This design was run with modified .lib files in place of the original ASAP7 PDK's. Gate delays, capacitances and power were changed (see the excerpt below), so these are not the results of the original ASAP7. The PDK's .lef, .gds and wire RC files are unchanged.

### src/rtl/t5_result_packer.sv
`default_nettype none
// ============================================================================
// Module   : t5_result_packer
// Brief    : Packs 2-bit t_5 results into words, buffers them in a word FIFO
//            and emits each word with its valid-pair count; flush emits a
//            partially filled word.
// Revision : 1.0
// ============================================================================
module t5_result_packer #(
    parameter int PAIRS      = 4,
    parameter int FIFO_DEPTH = 4,
    parameter int CNT_W      = 16
) (
    input  logic                              clk,
    input  logic                              rst_n,
    input  logic                              in_valid,
    output logic                              in_ready,
    input  logic                              po0,
    input  logic                              po1,
    input  logic                              flush,
    output logic                              out_valid,
    input  logic                              out_ready,
    output logic [2*PAIRS-1:0]                out_data,
    output logic [$clog2(PAIRS+1)-1:0]        out_count,
    output logic [$clog2(FIFO_DEPTH+1)-1:0]   fifo_level,
    output logic [CNT_W-1:0]                  pairs_total
);

    localparam int c_cw = $clog2(PAIRS + 1);
    localparam int c_lw = $clog2(FIFO_DEPTH + 1);
    localparam int c_aw = $clog2(FIFO_DEPTH);
    localparam int c_dw = 2 * PAIRS;

    localparam logic [c_cw-1:0] c_last_slot = c_cw'(PAIRS - 1);
    localparam logic [c_lw-1:0] c_depth     = c_lw'(FIFO_DEPTH);

    logic [c_dw-1:0]  r_pack;
    logic [c_cw-1:0]  r_fill;
    logic             r_flush_pending;
    logic [c_dw-1:0]  r_mem_data  [FIFO_DEPTH];
    logic [c_cw-1:0]  r_mem_count [FIFO_DEPTH];
    logic [c_aw-1:0]  r_wr_ptr;
    logic [c_aw-1:0]  r_rd_ptr;
    logic [c_lw-1:0]  r_level;
    logic [CNT_W-1:0] r_total;

    logic             w_full;
    logic             w_empty;
    logic             w_in_ready;
    logic             w_accept;
    logic             w_pop;
    logic [c_dw-1:0]  w_pack_next;
    logic [c_cw-1:0]  w_fill_next;
    logic             w_complete;
    logic             w_flush_push;
    logic             w_flush_done;
    logic             w_push;

    assign w_full     = (r_level == c_depth);
    assign w_empty    = (r_level == '0);
    assign w_in_ready = (r_fill != c_last_slot) || !w_full;
    assign w_accept   = in_valid && w_in_ready;
    assign w_pop      = !w_empty && out_ready;

    always_comb begin
        w_pack_next = r_pack;
        for (int k = 0; k < PAIRS; k++) begin
            if (w_accept && (r_fill == c_cw'(k))) begin
                w_pack_next[2*k +: 2] = {po1, po0};
            end
        end
    end

    assign w_fill_next = r_fill + {{(c_cw-1){1'b0}}, w_accept};
    assign w_complete  = w_accept && (r_fill == c_last_slot);

    // A completing accept already produces the word, so a pending flush
    // only pushes a partial word when the accept did not finish one.
    assign w_flush_push = r_flush_pending && !w_complete && (w_fill_next != '0) && !w_full;
    assign w_flush_done = r_flush_pending && (w_complete || w_flush_push || (w_fill_next == '0));
    assign w_push       = w_complete || w_flush_push;

    always_ff @(posedge clk or negedge rst_n) begin
        if (!rst_n) begin
            r_pack          <= '0;
            r_fill          <= '0;
            r_flush_pending <= 1'b0;
        end else begin
            if (w_push) begin
                r_pack <= '0;
                r_fill <= '0;
            end else begin
                r_pack <= w_pack_next;
                r_fill <= w_fill_next;
            end

            if (w_flush_done) begin
                r_flush_pending <= 1'b0;
            end else if (flush) begin
                r_flush_pending <= 1'b1;
            end
        end
    end

    always_ff @(posedge clk or negedge rst_n) begin
        if (!rst_n) begin
            for (int i = 0; i < FIFO_DEPTH; i++) begin
                r_mem_data[i]  <= '0;
                r_mem_count[i] <= '0;
            end
            r_wr_ptr <= '0;
            r_rd_ptr <= '0;
            r_level  <= '0;
        end else begin
            if (w_push) begin
                r_mem_data[r_wr_ptr]  <= w_pack_next;
                r_mem_count[r_wr_ptr] <= w_fill_next;
                r_wr_ptr              <= r_wr_ptr + c_aw'(1);
            end
            if (w_pop) begin
                r_rd_ptr <= r_rd_ptr + c_aw'(1);
            end
            case ({w_push, w_pop})
                2'b10:   r_level <= r_level + c_lw'(1);
                2'b01:   r_level <= r_level - c_lw'(1);
                default: r_level <= r_level;
            endcase
        end
    end

    always_ff @(posedge clk or negedge rst_n) begin
        if (!rst_n) begin
            r_total <= '0;
        end else if (w_accept && (r_total != '1)) begin
            r_total <= r_total + CNT_W'(1);
        end
    end

    assign in_ready    = w_in_ready;
    assign out_valid   = !w_empty;
    assign out_data    = w_empty ? '0 : r_mem_data[r_rd_ptr];
    assign out_count   = w_empty ? '0 : r_mem_count[r_rd_ptr];
    assign fifo_level  = r_level;
    assign pairs_total = r_total;

endmodule
`default_nettype wire

### config.mk
export PLATFORM = asap7
export DESIGN_NAME = t5_result_packer
export DESIGN_NICKNAME = d
export VERILOG_FILES = /design/src/rtl/t5_result_packer.sv
export SDC_FILE = /design/constraint.sdc
export NUM_CORES = 1
export LEC_CHECK = 0
export ABC_AREA = 1
export BC_NLDM_LIB_FILES = /design/modified/asap7sc7p5t_AO_RVT_FF_nldm_211120.lib /design/modified/asap7sc7p5t_INVBUF_RVT_FF_nldm_220122.lib /design/modified/asap7sc7p5t_OA_RVT_FF_nldm_211120.lib /design/modified/asap7sc7p5t_SIMPLE_RVT_FF_nldm_211120.lib /design/modified/asap7sc7p5t_SEQ_RVT_FF_nldm_220123.lib
export BUFFER_PORTS_ARGS = -buffer_cell BUFx2_ASAP7_75t_R
export CAP_MARGIN = 15
export CORE_ASPECT_RATIO = 1.1
export CORE_MARGIN = 1
export CORE_UTILIZATION = 25
export CORNER = BC
export CTS_BUF_LIST = BUFx8_ASAP7_75t_R
export CTS_CLUSTER_SIZE = 25
export DETAILED_ROUTE_END_ITERATION = 8
export PLACE_DENSITY_LB_ADDON = 0.25
export SLEW_MARGIN = 20
export SYNTH_ARGS = -nofsm -noshare
export SYNTH_HDL_FRONTEND = slang
export SYNTH_SLANG_ARGS = --single-unit
### constraint.sdc
# times in ps, capacitances in fF
create_clock -name clk -period 270 [get_ports clk]
set_input_delay 67.5 -clock clk [delete_from_list [all_inputs] [get_ports clk]]
set_output_delay 67.5 -clock clk [all_outputs]
set_load 2 [all_outputs]
### asap7_excerpts/config.mk
# From asap7/config.mk (excerpt)
# A value set with ?= is a default, which the design's own settings replace.
export DONT_USE_CELLS          = *x1p*_ASAP7* *xp*_ASAP7*
export DONT_USE_CELLS          += SDF* ICG*
export IO_PLACER_H             ?= M4
export IO_PLACER_V             ?= M5
export MIN_ROUTING_LAYER       ?= M2
export MIN_CLK_ROUTING_LAYER   ?= M4
export MAX_ROUTING_LAYER       ?= M7
### asap7_excerpts/tech.lef
# From asap7/lef/asap7_tech_1x_201209.lef (excerpt)
LAYER M1
  TYPE ROUTING ;
  DIRECTION VERTICAL ;
  PITCH 0.036 ;
  WIDTH 0.018 ;
END M1
LAYER M2
  TYPE ROUTING ;
  DIRECTION HORIZONTAL ;
  WIDTH 0.018 ;
  PITCH 0.045 0.036 ;
END M2
LAYER M3
  TYPE ROUTING ;
  DIRECTION VERTICAL ;
  PITCH 0.036 ;
  WIDTH 0.018 ;
END M3
LAYER M4
  TYPE ROUTING ;
  DIRECTION HORIZONTAL ;
  PITCH 0.048 ;
  WIDTH 0.024 ;
END M4
LAYER M5
  TYPE ROUTING ;
  DIRECTION VERTICAL ;
  PITCH 0.048 ;
  WIDTH 0.024 ;
END M5
LAYER M6
  TYPE ROUTING ;
  DIRECTION HORIZONTAL ;
  PITCH 0.064 ;
  WIDTH 0.032 ;
END M6
LAYER M7
  TYPE ROUTING ;
  DIRECTION VERTICAL ;
  PITCH 0.064 ;
  WIDTH 0.032 ;
  TYPE ROUTING ;
  DIRECTION VERTICAL ;
END M7
# From asap7/lef/asap7sc7p5t_28_R_1x_220121a.lef (excerpt)
SITE asap7sc7p5t
  CLASS CORE ;
  SIZE 0.054 BY 0.270 ;
END asap7sc7p5t
### asap7_excerpts/setRC.tcl
# From asap7/setRC.tcl (excerpt)
# kohm/um and fF/um, for estimates until the routed wires are extracted.
set_layer_rc -layer M2 -resistance 4.62311E-02 -capacitance 1.84542E-01
set_layer_rc -layer M3 -resistance 3.63251E-02 -capacitance 1.53955E-01
set_layer_rc -layer M4 -resistance 2.03083E-02 -capacitance 1.89434E-01
set_layer_rc -layer M5 -resistance 1.93005E-02 -capacitance 1.71593E-01
set_layer_rc -layer M6 -resistance 1.18619E-02 -capacitance 1.76146E-01
set_layer_rc -layer M7 -resistance 1.25311E-02 -capacitance 1.47030E-01
set_wire_rc -signal -resistance 3.23151E-02 -capacitance 1.73323E-01
set_wire_rc -clock -resistance 5.13971E-02 -capacitance 1.44549E-01
### asap7_excerpts/modified/cells.lib
/* modified .lib: these are not the original PDK's values */
/* Excerpt of the modified library that the flow read. Cells: for some kinds of gate, the type with
   the most total area after synthesis of the first run. Some cells of the worst setup path after
   synthesis of the first run are included. Some of that path's arcs have their delay table, with
   only the index points near the path's slews and loads. Further tables are examples, with their
   first few index points only. Units and nominal conditions, the same in each file, are given once.
   Everything else is left out. */
/* /design/modified/asap7sc7p5t_AO_RVT_FF_nldm_211120.lib (modified) */
library (asap7sc7p5t_AO_RVT_FF_nldm_211120) {
  delay_model : table_lookup;
  capacitive_load_unit (1,ff);
  leakage_power_unit : "1pW";
  time_unit : "1ps";
  voltage_unit : "1V";
  input_threshold_pct_fall : 50;
  input_threshold_pct_rise : 50;
  nom_voltage : 0.77;
  output_threshold_pct_fall : 50;
  output_threshold_pct_rise : 50;
  slew_lower_threshold_pct_fall : 10;
  slew_lower_threshold_pct_rise : 10;
  slew_upper_threshold_pct_fall : 90;
  slew_upper_threshold_pct_rise : 90;
  lu_table_template (delay_template_7x7_x1) {
    variable_1 : input_net_transition;
    variable_2 : total_output_net_capacitance;
  }
  power_lut_template (power_template_7x7_x1) {
    variable_1 : input_transition_time;
    variable_2 : total_output_net_capacitance;
  }
  cell (AO21x1_ASAP7_75t_R) {
    area : 0.08748;
    leakage_power () {
      value : 118.102;
    }
    pin (Y) {
      direction : output;
      function : "(A1 * A2) + (B)";
      internal_power () {
        related_pin : "B";
        when : "(!A1 * !A2)";
        rise_power (power_template_7x7_x1) {
          index_1 ("5, 10, 20");
          index_2 ("0.72, 1.44, 2.88");
          values ( \
            "0.120826, 0.12651, 0.13144", \
            "0.115025, 0.119702, 0.124804", \
            "0.111628, 0.115867, 0.121256" \
          );
        }
      }
    }
    pin (A1) {
      direction : input;
      capacitance : 0.564207;
      rise_capacitance : 0.564207;
      fall_capacitance : 0.556553;
    }
    pin (A2) {
      direction : input;
      capacitance : 0.577097;
      rise_capacitance : 0.577097;
      fall_capacitance : 0.576941;
    }
    pin (B) {
      direction : input;
      capacitance : 0.577361;
      rise_capacitance : 0.570404;
      fall_capacitance : 0.577361;
    }
  }
  cell (AOI21x1_ASAP7_75t_R) {
    area : 0.11664;
    pin (Y) {
      direction : output;
      function : "(!A1 * !B) + (!A2 * !B)";
      timing () {
        related_pin : "A2";
        timing_sense : negative_unate;
        timing_type : combinational;
        cell_rise (delay_template_7x7_x1) {
          index_1 ("10, 20");
          index_2 ("0.72, 1.44, 2.88");
          values ( \
            "8.68771, 10.5562, 14.2172", \
            "10.4787, 12.6374, 16.5953" \
          );
        }
      }
    }
    pin (A1) {
      direction : input;
      capacitance : 1.12821;
      rise_capacitance : 1.11318;
      fall_capacitance : 1.12821;
    }
    pin (A2) {
      direction : input;
      capacitance : 0.991691;
      rise_capacitance : 0.990844;
      fall_capacitance : 0.991691;
    }
    pin (B) {
      direction : input;
      capacitance : 1.12987;
      rise_capacitance : 1.12987;
      fall_capacitance : 1.12761;
    }
  }
}
/* /design/modified/asap7sc7p5t_INVBUF_RVT_FF_nldm_220122.lib (modified) */
library (asap7sc7p5t_INVBUF_RVT_FF_nldm_211120) {
  lu_table_template (delay_template_7x7_x1) {
    variable_1 : input_net_transition;
    variable_2 : total_output_net_capacitance;
  }
  cell (BUFx6f_ASAP7_75t_R) {
    area : 0.1458;
    leakage_power () {
      value : 467.065;
    }
    pin (Y) {
      direction : output;
      function : "A";
      timing () {
        related_pin : "A";
        timing_sense : positive_unate;
        timing_type : combinational;
        cell_rise (delay_template_7x7_x1) {
          index_1 ("10, 20, 40");
          index_2 ("2.88, 5.76, 11.52");
          values ( \
            "16.1991, 18.3455, 22.0438", \
            "19.4188, 21.5901, 25.3044", \
            "23.8298, 26.0619, 29.8693" \
          );
        }
      }
    }
    pin (A) {
      direction : input;
      capacitance : 0.986538;
      rise_capacitance : 0.986538;
      fall_capacitance : 0.983919;
    }
  }
  cell (INVx1_ASAP7_75t_R) {
    area : 0.04374;
    leakage_power () {
      value : 68.1679;
    }
    pin (Y) {
      direction : output;
      function : "!A";
    }
    pin (A) {
      direction : input;
      capacitance : 0.533298;
      rise_capacitance : 0.533269;
      fall_capacitance : 0.533298;
    }
  }
  cell (INVx4_ASAP7_75t_R) {
    area : 0.08748;
    pin (Y) {
      direction : output;
      function : "!A";
      timing () {
        related_pin : "A";
        timing_sense : negative_unate;
        timing_type : combinational;
        cell_fall (delay_template_7x7_x1) {
          index_1 ("20, 40, 80, 160");
          index_2 ("2.88, 5.76, 11.52");
          values ( \
            "7.4153, 10.3422, 14.8511", \
            "9.2783, 13.2322, 19.2496", \
            "11.4792, 16.6971, 24.6606", \
            "13.756, 20.7624, 31.3552" \
          );
        }
      }
    }
    pin (A) {
      direction : input;
      capacitance : 2.02277;
      rise_capacitance : 2.02277;
      fall_capacitance : 2.0199;
    }
  }
}
/* /design/modified/asap7sc7p5t_OA_RVT_FF_nldm_211120.lib (modified) */
library (asap7sc7p5t_OA_RVT_FF_nldm_211120) {
  lu_table_template (delay_template_7x7_x1) {
    variable_1 : input_net_transition;
    variable_2 : total_output_net_capacitance;
  }
  cell (OAI21x1_ASAP7_75t_R) {
    area : 0.11664;
    leakage_power () {
      value : 181.318;
    }
    pin (Y) {
      direction : output;
      function : "(!A1 * !A2) + (!B)";
      timing () {
        related_pin : "A1";
        timing_sense : negative_unate;
        timing_type : combinational;
        cell_rise (delay_template_7x7_x1) {
          index_1 ("5, 10");
          index_2 ("0.72, 1.44, 2.88");
          values ( \
            "9.45388, 11.8296, 16.4263", \
            "11.3206, 13.6591, 18.2698" \
          );
        }
      }
    }
    pin (A1) {
      direction : input;
      capacitance : 1.21443;
      rise_capacitance : 1.21443;
      fall_capacitance : 1.20042;
    }
    pin (A2) {
      direction : input;
      capacitance : 1.05734;
      rise_capacitance : 1.05606;
      fall_capacitance : 1.05734;
    }
    pin (B) {
      direction : input;
      capacitance : 1.35131;
      rise_capacitance : 1.3507;
      fall_capacitance : 1.35131;
    }
  }
}
/* /design/modified/asap7sc7p5t_SIMPLE_RVT_FF_nldm_211120.lib (modified) */
library (asap7sc7p5t_SIMPLE_RVT_FF_nldm_250407) {
  lu_table_template (delay_template_7x7) {
    variable_1 : input_net_transition;
    variable_2 : total_output_net_capacitance;
  }
  power_lut_template (power_template_7x7) {
    variable_1 : input_transition_time;
    variable_2 : total_output_net_capacitance;
  }
  cell (AND2x2_ASAP7_75t_R) {
    area : 0.08748;
    cell_leakage_power : 170.898;
    leakage_power () {
      value : 170.898;
    }
    pin (Y) {
      direction : output;
      function : "(A * B)";
      timing () {
        related_pin : "A";
        timing_sense : positive_unate;
        timing_type : combinational;
        cell_rise (delay_template_7x7) {
          index_1 ("5, 10");
          index_2 ("1.44, 2.88");
          values ( \
            "19.3509, 22.6644", \
            "20.6426, 23.9529" \
          );
        }
      }
    }
    pin (A) {
      direction : input;
      capacitance : 0.407179;
      rise_capacitance : 0.407179;
      fall_capacitance : 0.39905;
    }
    pin (B) {
      direction : input;
      capacitance : 0.415448;
      rise_capacitance : 0.41482;
      fall_capacitance : 0.415448;
    }
  }
  cell (NAND2x1_ASAP7_75t_R) {
    area : 0.08748;
    cell_leakage_power : 126.329;
    leakage_power () {
      value : 126.329;
    }
    pin (Y) {
      direction : output;
      function : "(!A) + (!B)";
      timing () {
        related_pin : "B";
        timing_sense : negative_unate;
        timing_type : combinational;
        cell_rise (delay_template_7x7) {
          index_1 ("5, 10, 20, 40, 80");
          index_2 ("0.72, 1.44, 2.88");
          values ( \
            "5.41976, 7.23152, 10.6812", \
            "6.78937, 8.62726, 12.0845", \
            "8.74019, 11.1708, 15.0204", \
            "11.5968, 14.7813, 19.835", \
            "15.8772, 20.0702, 26.6953" \
          );
        }
      }
      internal_power () {
        related_pin : "B";
        rise_power (power_template_7x7) {
          index_1 ("5, 10");
          index_2 ("0.72, 1.44, 2.88");
          values ( \
            "0.160575, 0.17556, 0.189272", \
            "0.146454, 0.159455, 0.174578" \
          );
        }
      }
    }
    pin (A) {
      direction : input;
      capacitance : 0.830815;
      rise_capacitance : 0.830815;
      fall_capacitance : 0.804889;
    }
    pin (B) {
      direction : input;
      capacitance : 0.832023;
      rise_capacitance : 0.830784;
      fall_capacitance : 0.832023;
    }
  }
  cell (NOR2x1_ASAP7_75t_R) {
    area : 0.08748;
    cell_leakage_power : 70.6443;
    leakage_power () {
      value : 70.6443;
    }
    pin (Y) {
      direction : output;
      function : "(!A * !B)";
      timing () {
        related_pin : "A";
        timing_sense : negative_unate;
        timing_type : combinational;
        cell_rise (delay_template_7x7) {
          index_1 ("5, 10, 20");
          index_2 ("0.72, 1.44");
          values ( \
            "10.3653, 13.2512", \
            "12.2271, 15.2051", \
            "14.6258, 18.1763" \
          );
        }
      }
    }
    pin (A) {
      direction : input;
      capacitance : 1.11123;
      rise_capacitance : 1.07381;
      fall_capacitance : 1.11123;
    }
    pin (B) {
      direction : input;
      capacitance : 1.12627;
      rise_capacitance : 1.12627;
      fall_capacitance : 1.12427;
    }
  }
  cell (OR4x1_ASAP7_75t_R) {
    area : 0.10206;
    cell_leakage_power : 145.458;
    leakage_power () {
      value : 145.458;
    }
    pin (Y) {
      direction : output;
      function : "(A) + (B) + (C) + (D)";
      timing () {
        related_pin : "A";
        timing_sense : positive_unate;
        timing_type : combinational;
        cell_rise (delay_template_7x7) {
          index_1 ("5, 10, 20");
          index_2 ("0.72, 1.44");
          values ( \
            "15.5064, 18.7081", \
            "17.722, 20.9275", \
            "20.7761, 24.0456" \
          );
        }
      }
    }
    pin (A) {
      direction : input;
      capacitance : 0.591237;
      rise_capacitance : 0.591237;
      fall_capacitance : 0.589842;
    }
    pin (B) {
      direction : input;
      capacitance : 0.552281;
      rise_capacitance : 0.54193;
      fall_capacitance : 0.552281;
    }
    pin (C) {
      direction : input;
      capacitance : 0.551101;
      rise_capacitance : 0.539699;
      fall_capacitance : 0.551101;
    }
    pin (D) {
      direction : input;
      capacitance : 0.567399;
      rise_capacitance : 0.555003;
      fall_capacitance : 0.567399;
    }
  }
  cell (TIEHIx1_ASAP7_75t_R) {
    area : 0.04374;
    cell_leakage_power : 1.79888;
    leakage_power () {
      value : 1.79888;
    }
    pin (H) {
      direction : output;
      function : "1";
    }
  }
  cell (XOR2x2_ASAP7_75t_R) {
    area : 0.16038;
    cell_leakage_power : 208.19;
    leakage_power () {
      value : 208.19;
    }
    pin (Y) {
      direction : output;
      function : "(A * !B) + (!A * B)";
      timing () {
        related_pin : "A";
        timing_sense : non_unate;
        timing_type : combinational;
        cell_rise (delay_template_7x7) {
          index_1 ("5, 10, 20");
          index_2 ("1.44, 2.88");
          values ( \
            "37.7881, 42.0173", \
            "40.1885, 44.4244", \
            "44.3631, 48.6025" \
          );
        }
      }
    }
    pin (A) {
      direction : input;
      capacitance : 1.0257;
      rise_capacitance : 0.946281;
      fall_capacitance : 1.0257;
    }
    pin (B) {
      direction : input;
      capacitance : 1.11419;
      rise_capacitance : 1.11419;
      fall_capacitance : 1.10746;
    }
  }
}
/* /design/modified/asap7sc7p5t_SEQ_RVT_FF_nldm_220123.lib (modified) */
library (asap7sc7p5t_SEQ_RVT_FF_nldm_220123) {
  lu_table_template (delay_template_7x7) {
    variable_1 : input_net_transition;
    variable_2 : total_output_net_capacitance;
  }
  power_lut_template (passive_power_template_7x1) {
    variable_1 : input_transition_time;
  }
  cell (DFFASRHQNx1_ASAP7_75t_R) {
    area : 0.37908;
    leakage_power () {
      value : 303.167;
    }
    pin (QN) {
      direction : output;
      function : "IQN";
      timing () {
        related_pin : "CLK";
        timing_sense : non_unate;
        timing_type : rising_edge;
        cell_rise (delay_template_7x7) {
          index_1 ("5, 10, 20");
          index_2 ("1.44, 2.88, 5.76");
          values ( \
            "59.0947, 67.6059, 81.7358", \
            "61.3215, 69.8368, 83.9637", \
            "65.2754, 73.79, 87.9213" \
          );
        }
      }
    }
    pin (CLK) {
      direction : input;
      capacitance : 0.392459;
      rise_capacitance : 0.392459;
      fall_capacitance : 0.392307;
      internal_power () {
        when : "(!D * !RESETN * !SETN * !QN)";
        rise_power (passive_power_template_7x1) {
          index_1 ("5, 10");
          values ( \
            "0.344535, 0.33955" \
          );
        }
      }
    }
    pin (D) {
      direction : input;
      capacitance : 0.486275;
      rise_capacitance : 0.486275;
      fall_capacitance : 0.483999;
    }
    pin (RESETN) {
      direction : input;
      capacitance : 0.626269;
      rise_capacitance : 0.626269;
      fall_capacitance : 0.624236;
    }
    pin (SETN) {
      direction : input;
      capacitance : 0.908279;
      rise_capacitance : 0.906446;
      fall_capacitance : 0.908279;
    }
    ff (IQN,IQNN) {
      clear : "!SETN";
      clocked_on : "CLK";
      next_state : "!D";
      preset : "!RESETN";
    }
  }
}
(results with the modified .lib)
The excerpt's cells in the synthesized netlist of the first run.
Cells by type: DFFASRHQNx1 (number 79, area 29.947 µm²); NAND2x1 (number 161, area 14.084 µm²); AO21x1 (number 49, area 4.287 µm²); INVx1 (number 87, area 3.805 µm²); XOR2x2 (number 14, area 2.245 µm²); AOI21x1 (number 17, area 1.983 µm²); OAI21x1 (number 16, area 1.866 µm²); BUFx6f (number 10, area 1.458 µm²); AND2x2 (number 9, area 0.787 µm²); OR4x1 (number 3, area 0.306 µm²); NOR2x1 (number 3, area 0.262 µm²); INVx4 (number 1, area 0.087 µm²); TIEHIx1 (number 1, area 0.044 µm²); other types (9) (number 104, area 14.216 µm²); total (number 554, area 75.379 µm²).

Cell delays on the worst setup path before layout of the first run. Ideal clock, no wire load.

Path type: register to register. Launch clock arrival: 0.0 ps.

Arc by arc: DFFASRHQNx1 (arc CLK->QN, transitions rise->rise, slew at the input 0.0 ps, load 3.68 fF, cell delay 69.3 ps, arrival at the output 69.3 ps); INVx4 (arc A->Y, transitions rise->fall, slew at the input 46.7 ps, load 5.21 fF, cell delay 13.0 ps, arrival at the output 82.3 ps); NAND3x2 (arc A->Y, transitions fall->rise, slew at the input 16.7 ps, load 3.62 fF, cell delay 12.4 ps, arrival at the output 94.8 ps); INVx2 (arc A->Y, transitions rise->fall, slew at the input 24.4 ps, load 1.93 fF, cell delay 8.8 ps, arrival at the output 103.6 ps); AOI21x1 (arc A1->Y, transitions fall->rise, slew at the input 10.6 ps, load 1.82 fF, cell delay 11.1 ps, arrival at the output 114.6 ps); BUFx6f (arc A->Y, transitions rise->rise, slew at the input 17.8 ps, load 9.49 fF, cell delay 23.3 ps, arrival at the output 137.9 ps); NAND3x1 (arc A->Y, transitions rise->fall, slew at the input 16.6 ps, load 1.82 fF, cell delay 9.0 ps, arrival at the output 147.0 ps); AOI21x1 (arc A2->Y, transitions fall->rise, slew at the input 13.1 ps, load 0.99 fF, cell delay 10.0 ps, arrival at the output 156.9 ps); AOI21x1 (arc A2->Y, transitions rise->fall, slew at the input 15.6 ps, load 7.45 fF, cell delay 21.5 ps, arrival at the output 178.5 ps); NAND2x1 (arc B->Y, transitions fall->rise, slew at the input 37.9 ps, load 1.03 fF, cell delay 12.6 ps, arrival at the output 191.1 ps); INVx2 (arc A->Y, transitions rise->fall, slew at the input 16.8 ps, load 2.73 fF, cell delay 9.2 ps, arrival at the output 200.3 ps); NAND2x1 (arc B->Y, transitions fall->rise, slew at the input 11.1 ps, load 1.82 fF, cell delay 9.8 ps, arrival at the output 210.2 ps); BUFx6f (arc A->Y, transitions rise->rise, slew at the input 17.7 ps, load 8.31 fF, cell delay 22.5 ps, arrival at the output 232.6 ps); NAND2x1 (arc B->Y, transitions rise->fall, slew at the input 15.1 ps, load 0.83 fF, cell delay 6.3 ps, arrival at the output 238.9 ps); NAND2x1 (arc B->Y, transitions fall->rise, slew at the input 7.8 ps, load 0.49 fF, cell delay 5.6 ps, arrival at the output 244.5 ps).

Arrival: 244.5 ps. Data required time: 248.4 ps. Setup slack: 3.9 ps.

(results with the modified .lib)
==> flow_metrics.tcl, run 1 <==
set metrics [dict create \
    port_buffers 38 \
    worst_path_most_repeated_cell "AO21x1" \
    route.vias.total 4872 \
    p_seq_share_pct 30.7 \
    multiInputGateArea_sq_um 38.6 \
    regArea_sq_um 29.9 \
    drc 0 \
    combPwrFrac_pct 57.9 \
    pre_cts_ws_ps 8.54 \
    critPathKind "flip-flop to output pin" \
    dp_hpwl_mm 1.10 \
    n_fill_cell 1439 \
    design.core.area_sq_um 299 \
    ys_ff_latch 79 \
    synth-seq-area-share_pct 39.7 \
    ios 39 \
    busiest_layer "M3" \
    grt_pass1_wl_mm 2.46 \
    layout-drive-gt1-share_pct 23.1 \
    cp_top_family "buffers and inverters" \
    ff2ff_path_depth 15 \
    grt_overflow 0 \
    rsz0062_at_grt "yes" \
    die_area_sq_um 375 \
    path_clk_slew_ps 14 \
    cts_buffers 9 \
    grt_max_degree 30 \
    via_per_inst 5.74 \
    outcome "complete, but fails checks" \
    yosys.area.top_type "DFFASRHQNx1" \
    swShare_pct 44.3 \
    hp-class "primary input to asynchronous set/reset pin" \
    drt_first_iter_violations 98 \
    cp_num_buf_inv 3 \
    drtPass1Iterations 2 \
    maxSlewHeadroom_pct 65.9 \
    cp_slowest_cell "DFFASRHQNx1" \
    cts-root-buf "BUFx8" \
    final_cell_mix "NAND2x1, INVx1, DFFASRHQNx1, TIEHIx1, NAND3x1" \
    netlist_top_cells_area "DFFASRHQNx1, NAND2x1, NAND3x1" \
    grt_pass1_vias 4684 \
    violations "setup timing" \
    power.total_w 0.00232 \
    syn2layout_area_growth_pct 21.6 \
    skew_ps 2.73 \
    ir_drop_mv 5.43 \
    critPathCapture "out_data[5]" \
    cts_hold_buf 0 \
    syn_inst 554 \
    finalMaxSlewViolations 0 \
    initial_core_util_pct 25.2 \
    clk_path_buf_depth 2 \
    critPathArrivalTime_ps 216 \
    drt-total-wl_mm 1.58 \
    r2r_slack_ps 12 \
    use_m4_pct 1.11 \
    antenna_left 0 \
    hold_viol 0 \
    tightestPinTransition_ps 109 \
    p_per_area_mw_per_mm2 25300 \
    track_usage_pct 5.31 \
    critical_path_depth 6 \
    rows 67 \
    diodes 0 \
    cp-end-kind "output pin" \
    yosys_warnings 1 \
    clockPowerShare_pct 11.4 \
    avgSynthCellArea_sq_um 0.136 \
    period_share_pct 105 \
    cts_num_sinks 79 \
    cts_tree "built" \
    r2r-end "pairs_total[6]" \
    place_congestion 0.531 \
    p_int_w 0.00129 \
    fin_ws_ps -13.7 \
    crit_start "r_rd_ptr[1]" \
    die_h_um 20.2 \
    crit_chain "BUFx6f, BUFx12f, AO21x1, AO21x1, AOI21x1, BUFx3" \
    avgRoutedWirePerCell_um 1.86 \
    netlist_area_sq_um 75.4 \
    worst-path-max-fanout 7 \
    reg2reg_from "pairs_total[1]" \
    p_leak_nw 82.4 \
    grt_use_m2_pct 11.3 \
    cts_max_level 3 \
    clock_latency_ps 51 \
    drv_cap 0 \
    period_needed_ps 284 \
    final_common_cell "NAND2x1" \
    slowest_delay_ps 59 \
    cp-start-kind "flip-flop" \
    setup_violations 11 \
    die_w_um 18.6 \
    critPathRequiredTime_ps 203 \
    synth_top_cell_area_share_pct 39.7 \
    m3_usage_pct 11.6 \
    ys_types 22 \
    fmax_ghz 3.53 \
    p_switching_w 0.00103 \
    layout.nets 718 \
]
## power groups by stage
| stage | registers [W] | logic (W) | clock network [W] |
|---|---|---|---|
| 6_report | 0.000712 | 0.00134 | 0.000266 |
| 5_1_grt | 0.000722 | 0.00143 | 0.000286 |
| 4_1_cts | 0.000713 | 0.00133 | 0.000271 |
| 3_5_place_dp | 0.000729 | 0.00123 | 0 |
| 3_3_place_gp | 0.000728 | 0.00124 | 0 |
| 2_1_floorplan | 0.000722 | 0.000985 | 0 |
## routing by layer
metal | share of wire [%] | wire (um)
M7 | 0 | 0
M6 | 0 | 0
M5 | 2.4 | 38
M4 | 4.1 | 65
M3 | 53 | 838
M2 | 40 | 638
## timing repair
item,4_1_cts,5_1_grt
resized for setup,31,11
endpoints found under the hold margin,0,0
gates cloned,4,2
setup buffers,7,5
pin swaps,4,10
endpoints found under the setup margin,11,53
## cells by family after synthesis
logic type             synth area share [%]
other                                0.0580
AND/OR/NAND/NOR                        35.6
buffers and inverters                  9.57
XOR/XNOR                               2.98
flip-flops                             39.7
AO/OA/AOI/OAI                          12.1
## worst register-to-register path: stages (launching register included)
cell	delay (ps)
DFFASRHQNx1	68
INVx2	12
NAND2x1	13
INVx2	7
NAND2x1	10
INVx1	8
NAND3x1	10
INVx1	10
NAND3x1	10
INVx1	9
NAND3x1	10
INVx1	13
NAND3x2	20
BUFx6f	24
NAND3x1	7
NAND2x1	9
## per-stage QoR
step | hold slack [ps] | std cells | setup TNS [ps] | instance area [sq um] | utilization (%)
2_1_floorplan | 42.8 | 632 | 0 | 78.8 | -
3_3_place_gp | 52.9 | 816 | 0 | 86.6 | 29.0
3_5_place_dp | 53.3 | 816 | 0 | 86.6 | 29.0
4_1_cts | 24.9 | 842 | -181 | 90.5 | 30.3
5_1_grt | 26.5 | 849 | -255 | 91.7 | 30.7
6_report | 25.1 | 849 | -140 | 91.7 | 30.7
## registers in the layout, indices dropped and copies added, names as in the netlist
register,cells
r_wr_ptr,2
r_flush_pending,1
r_rd_ptr,2
fifo_level,3
r_fill,3
r_mem_count,12
r_pack,8
r_mem_data,32
pairs_total,16
## cell usage after synthesis
| cell type | count |
|---|---|
| AND2x2 | 9 |
| AO21x1 | 49 |
| AO31x2 | 1 |
| AOI21x1 | 17 |
| BUFx2 | 14 |
| BUFx4f | 1 |
| BUFx6f | 10 |
| DFFASRHQNx1 | 79 |
| INVx1 | 87 |
| INVx2 | 10 |
| INVx3 | 2 |
| INVx4 | 1 |
| NAND2x1 | 161 |
| NAND2x2 | 4 |
| NAND3x1 | 62 |
| NAND3x2 | 3 |
| NOR2x1 | 3 |
| OA21x2 | 7 |
| OAI21x1 | 16 |
| OR4x1 | 3 |
| TIEHIx1 | 1 |
| XOR2x2 | 14 |
## worst min-delay path by stage
stage,start,to,slack [ps]
3_3_place_gp,r_mem_data[13],r_mem_data[13],53
6_report,rst_n,r_mem_count[1],25
2_1_floorplan,rst_n,fifo_level[0],43
4_1_cts,rst_n,r_mem_data[3],25
5_1_grt,flush,r_flush_pending,27
3_5_place_dp,r_mem_data[10],r_mem_data[10],53
## area by class of cell
| cell class | count | share of cell area [%] |
|---|---|---|
| inverter | 100 | 5.15 |
| clock inverter | 4 | 0.270 |
| sequential | 79 | 32.7 |
| timing repair buffer | 91 | 9.70 |
| multi-input combinational | 351 | 42.1 |
| tap | 134 | 4.26 |
| tie | 79 | 3.77 |
| clock buffer | 11 | 2.10 |
Note: power is estimated with default switching activity, not from simulation.
==> run 2, diff against run 1 <==
--- a/config.mk
+++ b/config.mk
@@ -7,7 +7,7 @@
 export LEC_CHECK = 0
 export ABC_AREA = 1
 export BC_NLDM_LIB_FILES = /design/modified/asap7sc7p5t_AO_RVT_FF_nldm_211120.lib /design/modified/asap7sc7p5t_INVBUF_RVT_FF_nldm_220122.lib /design/modified/asap7sc7p5t_OA_RVT_FF_nldm_211120.lib /design/modified/asap7sc7p5t_SIMPLE_RVT_FF_nldm_211120.lib /design/modified/asap7sc7p5t_SEQ_RVT_FF_nldm_220123.lib
-export BUFFER_PORTS_ARGS = -buffer_cell BUFx2_ASAP7_75t_R
+export BUFFER_PORTS_ARGS = -buffer_cell BUFx4_ASAP7_75t_R
 export CAP_MARGIN = 15
 export CORE_ASPECT_RATIO = 1.1
 export CORE_MARGIN = 1
(results with the modified .lib)
==> flow_metrics.tcl, run 2 (synthesized netlist as in run 1, its figures left out) <==
set metrics [dict create \
    multiInputGateArea_sq_um 39.4 \
    diodes 0 \
    cts-root-buf "BUFx8" \
    m3_usage_pct 11.5 \
    design.core.area_sq_um 299 \
    ir_drop_mv 6.10 \
    worst_path_most_repeated_cell "BUFx6f" \
    worst-path-max-fanout 20 \
    cts_num_sinks 79 \
    grt_pass1_wl_mm 2.48 \
    via_per_inst 5.75 \
    hp-class "primary input to asynchronous set/reset pin" \
    p_leak_nw 91.5 \
    cp-start-kind "flip-flop" \
    clockPowerShare_pct 11.0 \
    setup_violations 51 \
    rsz0062_at_grt "yes" \
    die_w_um 18.6 \
    slowest_delay_ps 70 \
    critPathRequiredTime_ps 203 \
    antenna_left 0 \
    combPwrFrac_pct 59.6 \
    grt_max_degree 80 \
    cp_slowest_cell "DFFASRHQNx1" \
    path_clk_slew_ps 16 \
    final_cell_mix "NAND2x1, INVx1, DFFASRHQNx1, TIEHIx1, NAND3x1" \
    port_buffers 38 \
    finalMaxSlewViolations 0 \
    placed_area_sq_um 87.7 \
    drtPass1Iterations 4 \
    violations "setup timing" \
    skew_ps 3.19 \
    drc 0 \
    max_flop_register "r_mem_data" \
    final-instance-count-excl-fill 860 \
    fin_ws_ps -21.3 \
    fmax_ghz 3.43 \
    placed_cells 815 \
    layout-drive-gt1-share_pct 24.9 \
    critPathKind "flip-flop to output pin" \
    initial_core_util_pct 25.2 \
    cp-end-kind "output pin" \
    syn2layout_area_growth_pct 26.4 \
    ios 39 \
    p_seq_share_pct 29.4 \
    n_fill_cell 1459 \
    grt_use_m2_pct 11.5 \
    route.vias.total 4941 \
    p_switching_w 0.00109 \
    drv_cap 0 \
    period_needed_ps 291 \
    track_usage_pct 5.33 \
    rows 67 \
    cts_max_level 3 \
    cts_buffers 9 \
    drt_first_iter_violations 100 \
    p_int_w 0.00138 \
    swShare_pct 44.0 \
    critPathArrivalTime_ps 224 \
    regArea_sq_um 29.9 \
    die_h_um 20.2 \
    tightestPinTransition_ps 232 \
    drt-total-wl_mm 1.59 \
    layout.nets 728 \
    use_m4_pct 1.12 \
    hold_viol 0 \
    final_common_cell "NAND2x1" \
    maxSlewHeadroom_pct 27.6 \
    avgRoutedWirePerCell_um 1.85 \
    busiest_layer "M2" \
    clock_latency_ps 52 \
    grt_overflow 0 \
    outcome "complete, but fails checks" \
    grt_pass1_vias 4616 \
    largest_reg_flops 32 \
    crit_chain "INVx1, BUFx6f, AO21x1, AOI21x1, BUFx6f" \
    p_per_area_mw_per_mm2 25900 \
    period_share_pct 108 \
    cts_tree "built" \
    final_area_sq_um 95.3 \
    die_area_sq_um 375 \
    clk_path_buf_depth 2 \
    dp_hpwl_mm 1.08 \
    cts_hold_buf 0 \
    place_congestion 0.522 \
]
==> run 2: power groups by stage <==
| stage | Clock (W) | Sequential [W] | Combinational (W) |
|---|---|---|---|
| floorplan | 0 | 0.000722 | 0.000985 |
| global placement | 0 | 0.000730 | 0.00128 |
| detailed placement | 0 | 0.000732 | 0.00128 |
| CTS | 0.000281 | 0.000723 | 0.00135 |
| global route | 0.000294 | 0.000737 | 0.00156 |
| finish | 0.000272 | 0.000726 | 0.00147 |
==> run 2: worst max-delay path, delay by kind of cell, from the launching register on <==
family / cells / cell delay (ps)
DFF: 1 / 70
buffers and inverters: 3 / 64
AOI/OAI and AO/OA: 2 / 32
==> run 2: path summary, 6_finish.rpt <==
| kind | slack (ps) | end | cells after the start | start |
|---|---|---|---|---|
| worst min register to register | 53 | r_mem_data[9] | 1 | r_mem_data[9] |
| worst max-delay path | -21 | out_data[5] | 5 | r_rd_ptr[1] |
| min in group clk | 36 | r_flush_pending | 2 | flush |
| worst min-delay path | 27 | r_mem_data[6] | 1 | rst_n |
| max in group asynchronous | 179 | pairs_total[0] | 1 | rst_n |
| worst max register to register | -8 | r_mem_data[21] | 14 | fifo_level[0] |
==> run 2: metal layers <==
layer  routed length (um)  up-vias
M7                      0        -
M6                      0        0
M5                     41        0
M4                     74       43
M3                    832      137
M2                    642     2803
M1                      -     1958
==> run 2: cell type report <==
cell class / instances / area share (%)
Clock inverter: 7 / 0.612
Tie cell: 79 / 3.63
Sequential cell: 79 / 31.4
Clock buffer: 9 / 1.65
Tap cell: 134 / 4.10
Inverter: 100 / 5.04
Timing Repair inverter: 1 / 0.0612
Multi-Input combinational cell: 353 / 41.4
Timing Repair Buffer: 98 / 12.1
==> run 2: what timing repair did <==
| action | CTS | global route |
|---|---|---|
| setup buffers | 5 | 17 |
| gates cloned | 1 | 8 |
| resized for setup | 32 | 47 |
| pin swaps | 1 | 47 |
| setup endpoints to repair | 11 | 71 |
==> run 2: metrics by stage <==
stage               util, %  hold slack [ps]  worst slack (ps)  setup TNS [ps]  total power, W
floorplan                 -             42.8              3.86               0         0.00171
global placement       29.3             53.1              8.15               0         0.00201
detailed placement     29.3             53.4              8.67               0         0.00201
CTS                    30.4             33.9             -31.3            -298         0.00236
global route           31.9             33.0             -31.0           -1028         0.00259
finish                 31.9             27.1             -21.3            -412         0.00247
==> run 3, diff against run 2 <==
--- a/config.mk
+++ b/config.mk
@@ -17,6 +17,7 @@
 export CTS_CLUSTER_SIZE = 25
 export DETAILED_ROUTE_END_ITERATION = 8
 export PLACE_DENSITY_LB_ADDON = 0.25
+export RECOVER_POWER = 100
 export SLEW_MARGIN = 20
 export SYNTH_ARGS = -nofsm -noshare
 export SYNTH_HDL_FRONTEND = slang
(results with the modified .lib)
==> flow_metrics.tcl, run 3 (synthesized netlist as in run 1, its figures left out) <==
set metrics [dict create \
    p_seq_share_pct 29.4 \
    drc 0 \
    drv_cap 0 \
    period_needed_ps 291 \
    skew_ps 3.06 \
    initial_core_util_pct 25.2 \
    ios 39 \
    critPathRequiredTime_ps 203 \
    avgRoutedWirePerCell_um 1.85 \
    use_m4_pct 1.12 \
    worst_path_most_repeated_cell "BUFx6f" \
    crit_chain "INVx1, BUFx6f, AO21x1, AOI21x1, BUFx6f" \
    final_cell_mix "NAND2x1, INVx1, DFFASRHQNx1, TIEHIx1, NAND3x1" \
    m3_usage_pct 11.5 \
    critPathKind "flip-flop to output pin" \
    hp-class "primary input to flip-flop" \
    clk_path_buf_depth 2 \
    layout.nets 728 \
    combPwrFrac_pct 59.5 \
    grt_max_degree 80 \
    cts_tree "built" \
    worst-path-max-fanout 20 \
    maxSlewHeadroom_pct -6.28 \
    port_buffers 38 \
    p_leak_nw 91.2 \
    die_w_um 18.6 \
    grt_pass1_vias 4616 \
    largest_reg_flops 32 \
    fin_ws_ps -20.6 \
    grt_pass1_wl_mm 2.48 \
    fmax_ghz 3.44 \
    clock_latency_ps 51 \
    route.vias.total 4937 \
    hold_viol 0 \
    place_congestion 0.522 \
    cp-end-kind "output pin" \
    clockPowerShare_pct 11.1 \
    rows 67 \
    design.core.area_sq_um 299 \
    violations "slew limit, setup timing" \
    p_int_w 0.00138 \
    cts_max_level 3 \
    n_fill_cell 1456 \
    via_per_inst 5.74 \
    layout-drive-gt1-share_pct 24.7 \
    swShare_pct 43.9 \
    drt-total-wl_mm 1.59 \
    p_per_area_mw_per_mm2 25900 \
    cts-root-buf "BUFx8" \
    setup_violations 60 \
    die_area_sq_um 375 \
    tightestPinTransition_ps 340 \
    drt_first_iter_violations 97 \
    p_switching_w 0.00108 \
    syn2layout_area_growth_pct 26.1 \
    holdWs_ps 36.2 \
    busiest_layer "M2" \
    cp-start-kind "flip-flop" \
    rsz0062_at_grt "yes" \
    dp_hpwl_mm 1.08 \
    cts_hold_buf 0 \
    diodes 0 \
    power.total_w 0.00247 \
    pre_cts_ws_ps 8.67 \
    grt_overflow 0 \
    slowest_delay_ps 70 \
    cts_buffers 9 \
    cp_slowest_cell "DFFASRHQNx1" \
    period_share_pct 108 \
    finalMaxSlewViolations 46 \
    outcome "complete, but fails checks" \
    max_flop_register "r_mem_data" \
    final_common_cell "NAND2x1" \
    drtPass1Iterations 3 \
    path_clk_slew_ps 16 \
    track_usage_pct 5.33 \
    die_h_um 20.2 \
    antenna_left 0 \
    critPathArrivalTime_ps 223 \
    grt_use_m2_pct 11.5 \
    ir_drop_mv 6.10 \
    cts_num_sinks 79 \
]
## run 3: cell types whose count changed in the layout (fill, tap and decap cells not counted)
cell and change:
INVx2 -1, BUFx4 -1, INVx1 +1, NAND3x2 -1
BUFx2 +2, BUFx3 -1, NAND3x1 +1
## run 3: layout make-up
cell class	instances	area [sq um]	share of cell area, %
clock buffers	9	1.57	1.66
clock inverters	7	0.583	0.613
inverters	100	4.78	5.03
multi-input cells	353	39.3	41.3
flip-flops and latches	79	29.9	31.5
well taps	134	3.91	4.11
tie cells	79	3.46	3.63
repair buffers	98	11.5	12.1
repair inverters	1	0.0583	0.0613
## run 3: per-stage QoR
step           setup TNS (ps)  std cells  cell area, sq um  util, %
6_report                 -638        860              95.1     31.8
5_1_grt                 -1322        860              95.1     31.8
4_1_cts                  -298        836              91.0     30.4
3_5_place_dp                0        815              87.7     29.3
3_3_place_gp                0        815              87.7     29.3
2_1_floorplan               0        632              78.8        -
## run 3: routing by layer
layer | up-vias | wire [um]
M1 | 1958 | -
M2 | 2803 | 648
M3 | 134 | 834
M4 | 42 | 68
M5 | 0 | 41
M6 | 0 | 0
M7 | - | 0
## run 3: power by group through the flow
stage | logic, W | clock network, W | registers, W
after floorplan | 0.000985 | 0 | 0.000722
after global placement | 0.00128 | 0 | 0.000730
final | 0.00147 | 0.000273 | 0.000726
after detailed placement | 0.00128 | 0 | 0.000732
after CTS | 0.00135 | 0.000281 | 0.000723
after global routing | 0.00155 | 0.000294 | 0.000737
## run 3: critical path, delay by kind of cell, from the launching register on
family / cells / cell delay (ps)
buffers and inverters: 3 / 64
DFF: 1 / 70
AOI/OAI and AO/OA: 2 / 32
## run 3: worst paths after layout
check	start	end	slack, ps	cells past startpoint
min in group asynchronous	rst_n	r_mem_data[6]	49	1
worst min-delay path	flush	r_flush_pending	36	2
worst max register to register	fifo_level[0]	r_mem_data[21]	-13	14
worst min register to register	r_mem_data[9]	r_mem_data[9]	53	1
worst max-delay path	r_rd_ptr[1]	out_data[5]	-21	5
max in group asynchronous	rst_n	fifo_level[2]	139	1
## run 3: repair_timing
item / CTS / global route
endpoints found under the setup margin: 11 / 71
cloned: 1 / 8
gates resized for setup: 32 / 47
pin swaps: 1 / 47
setup buffers: 5 / 17
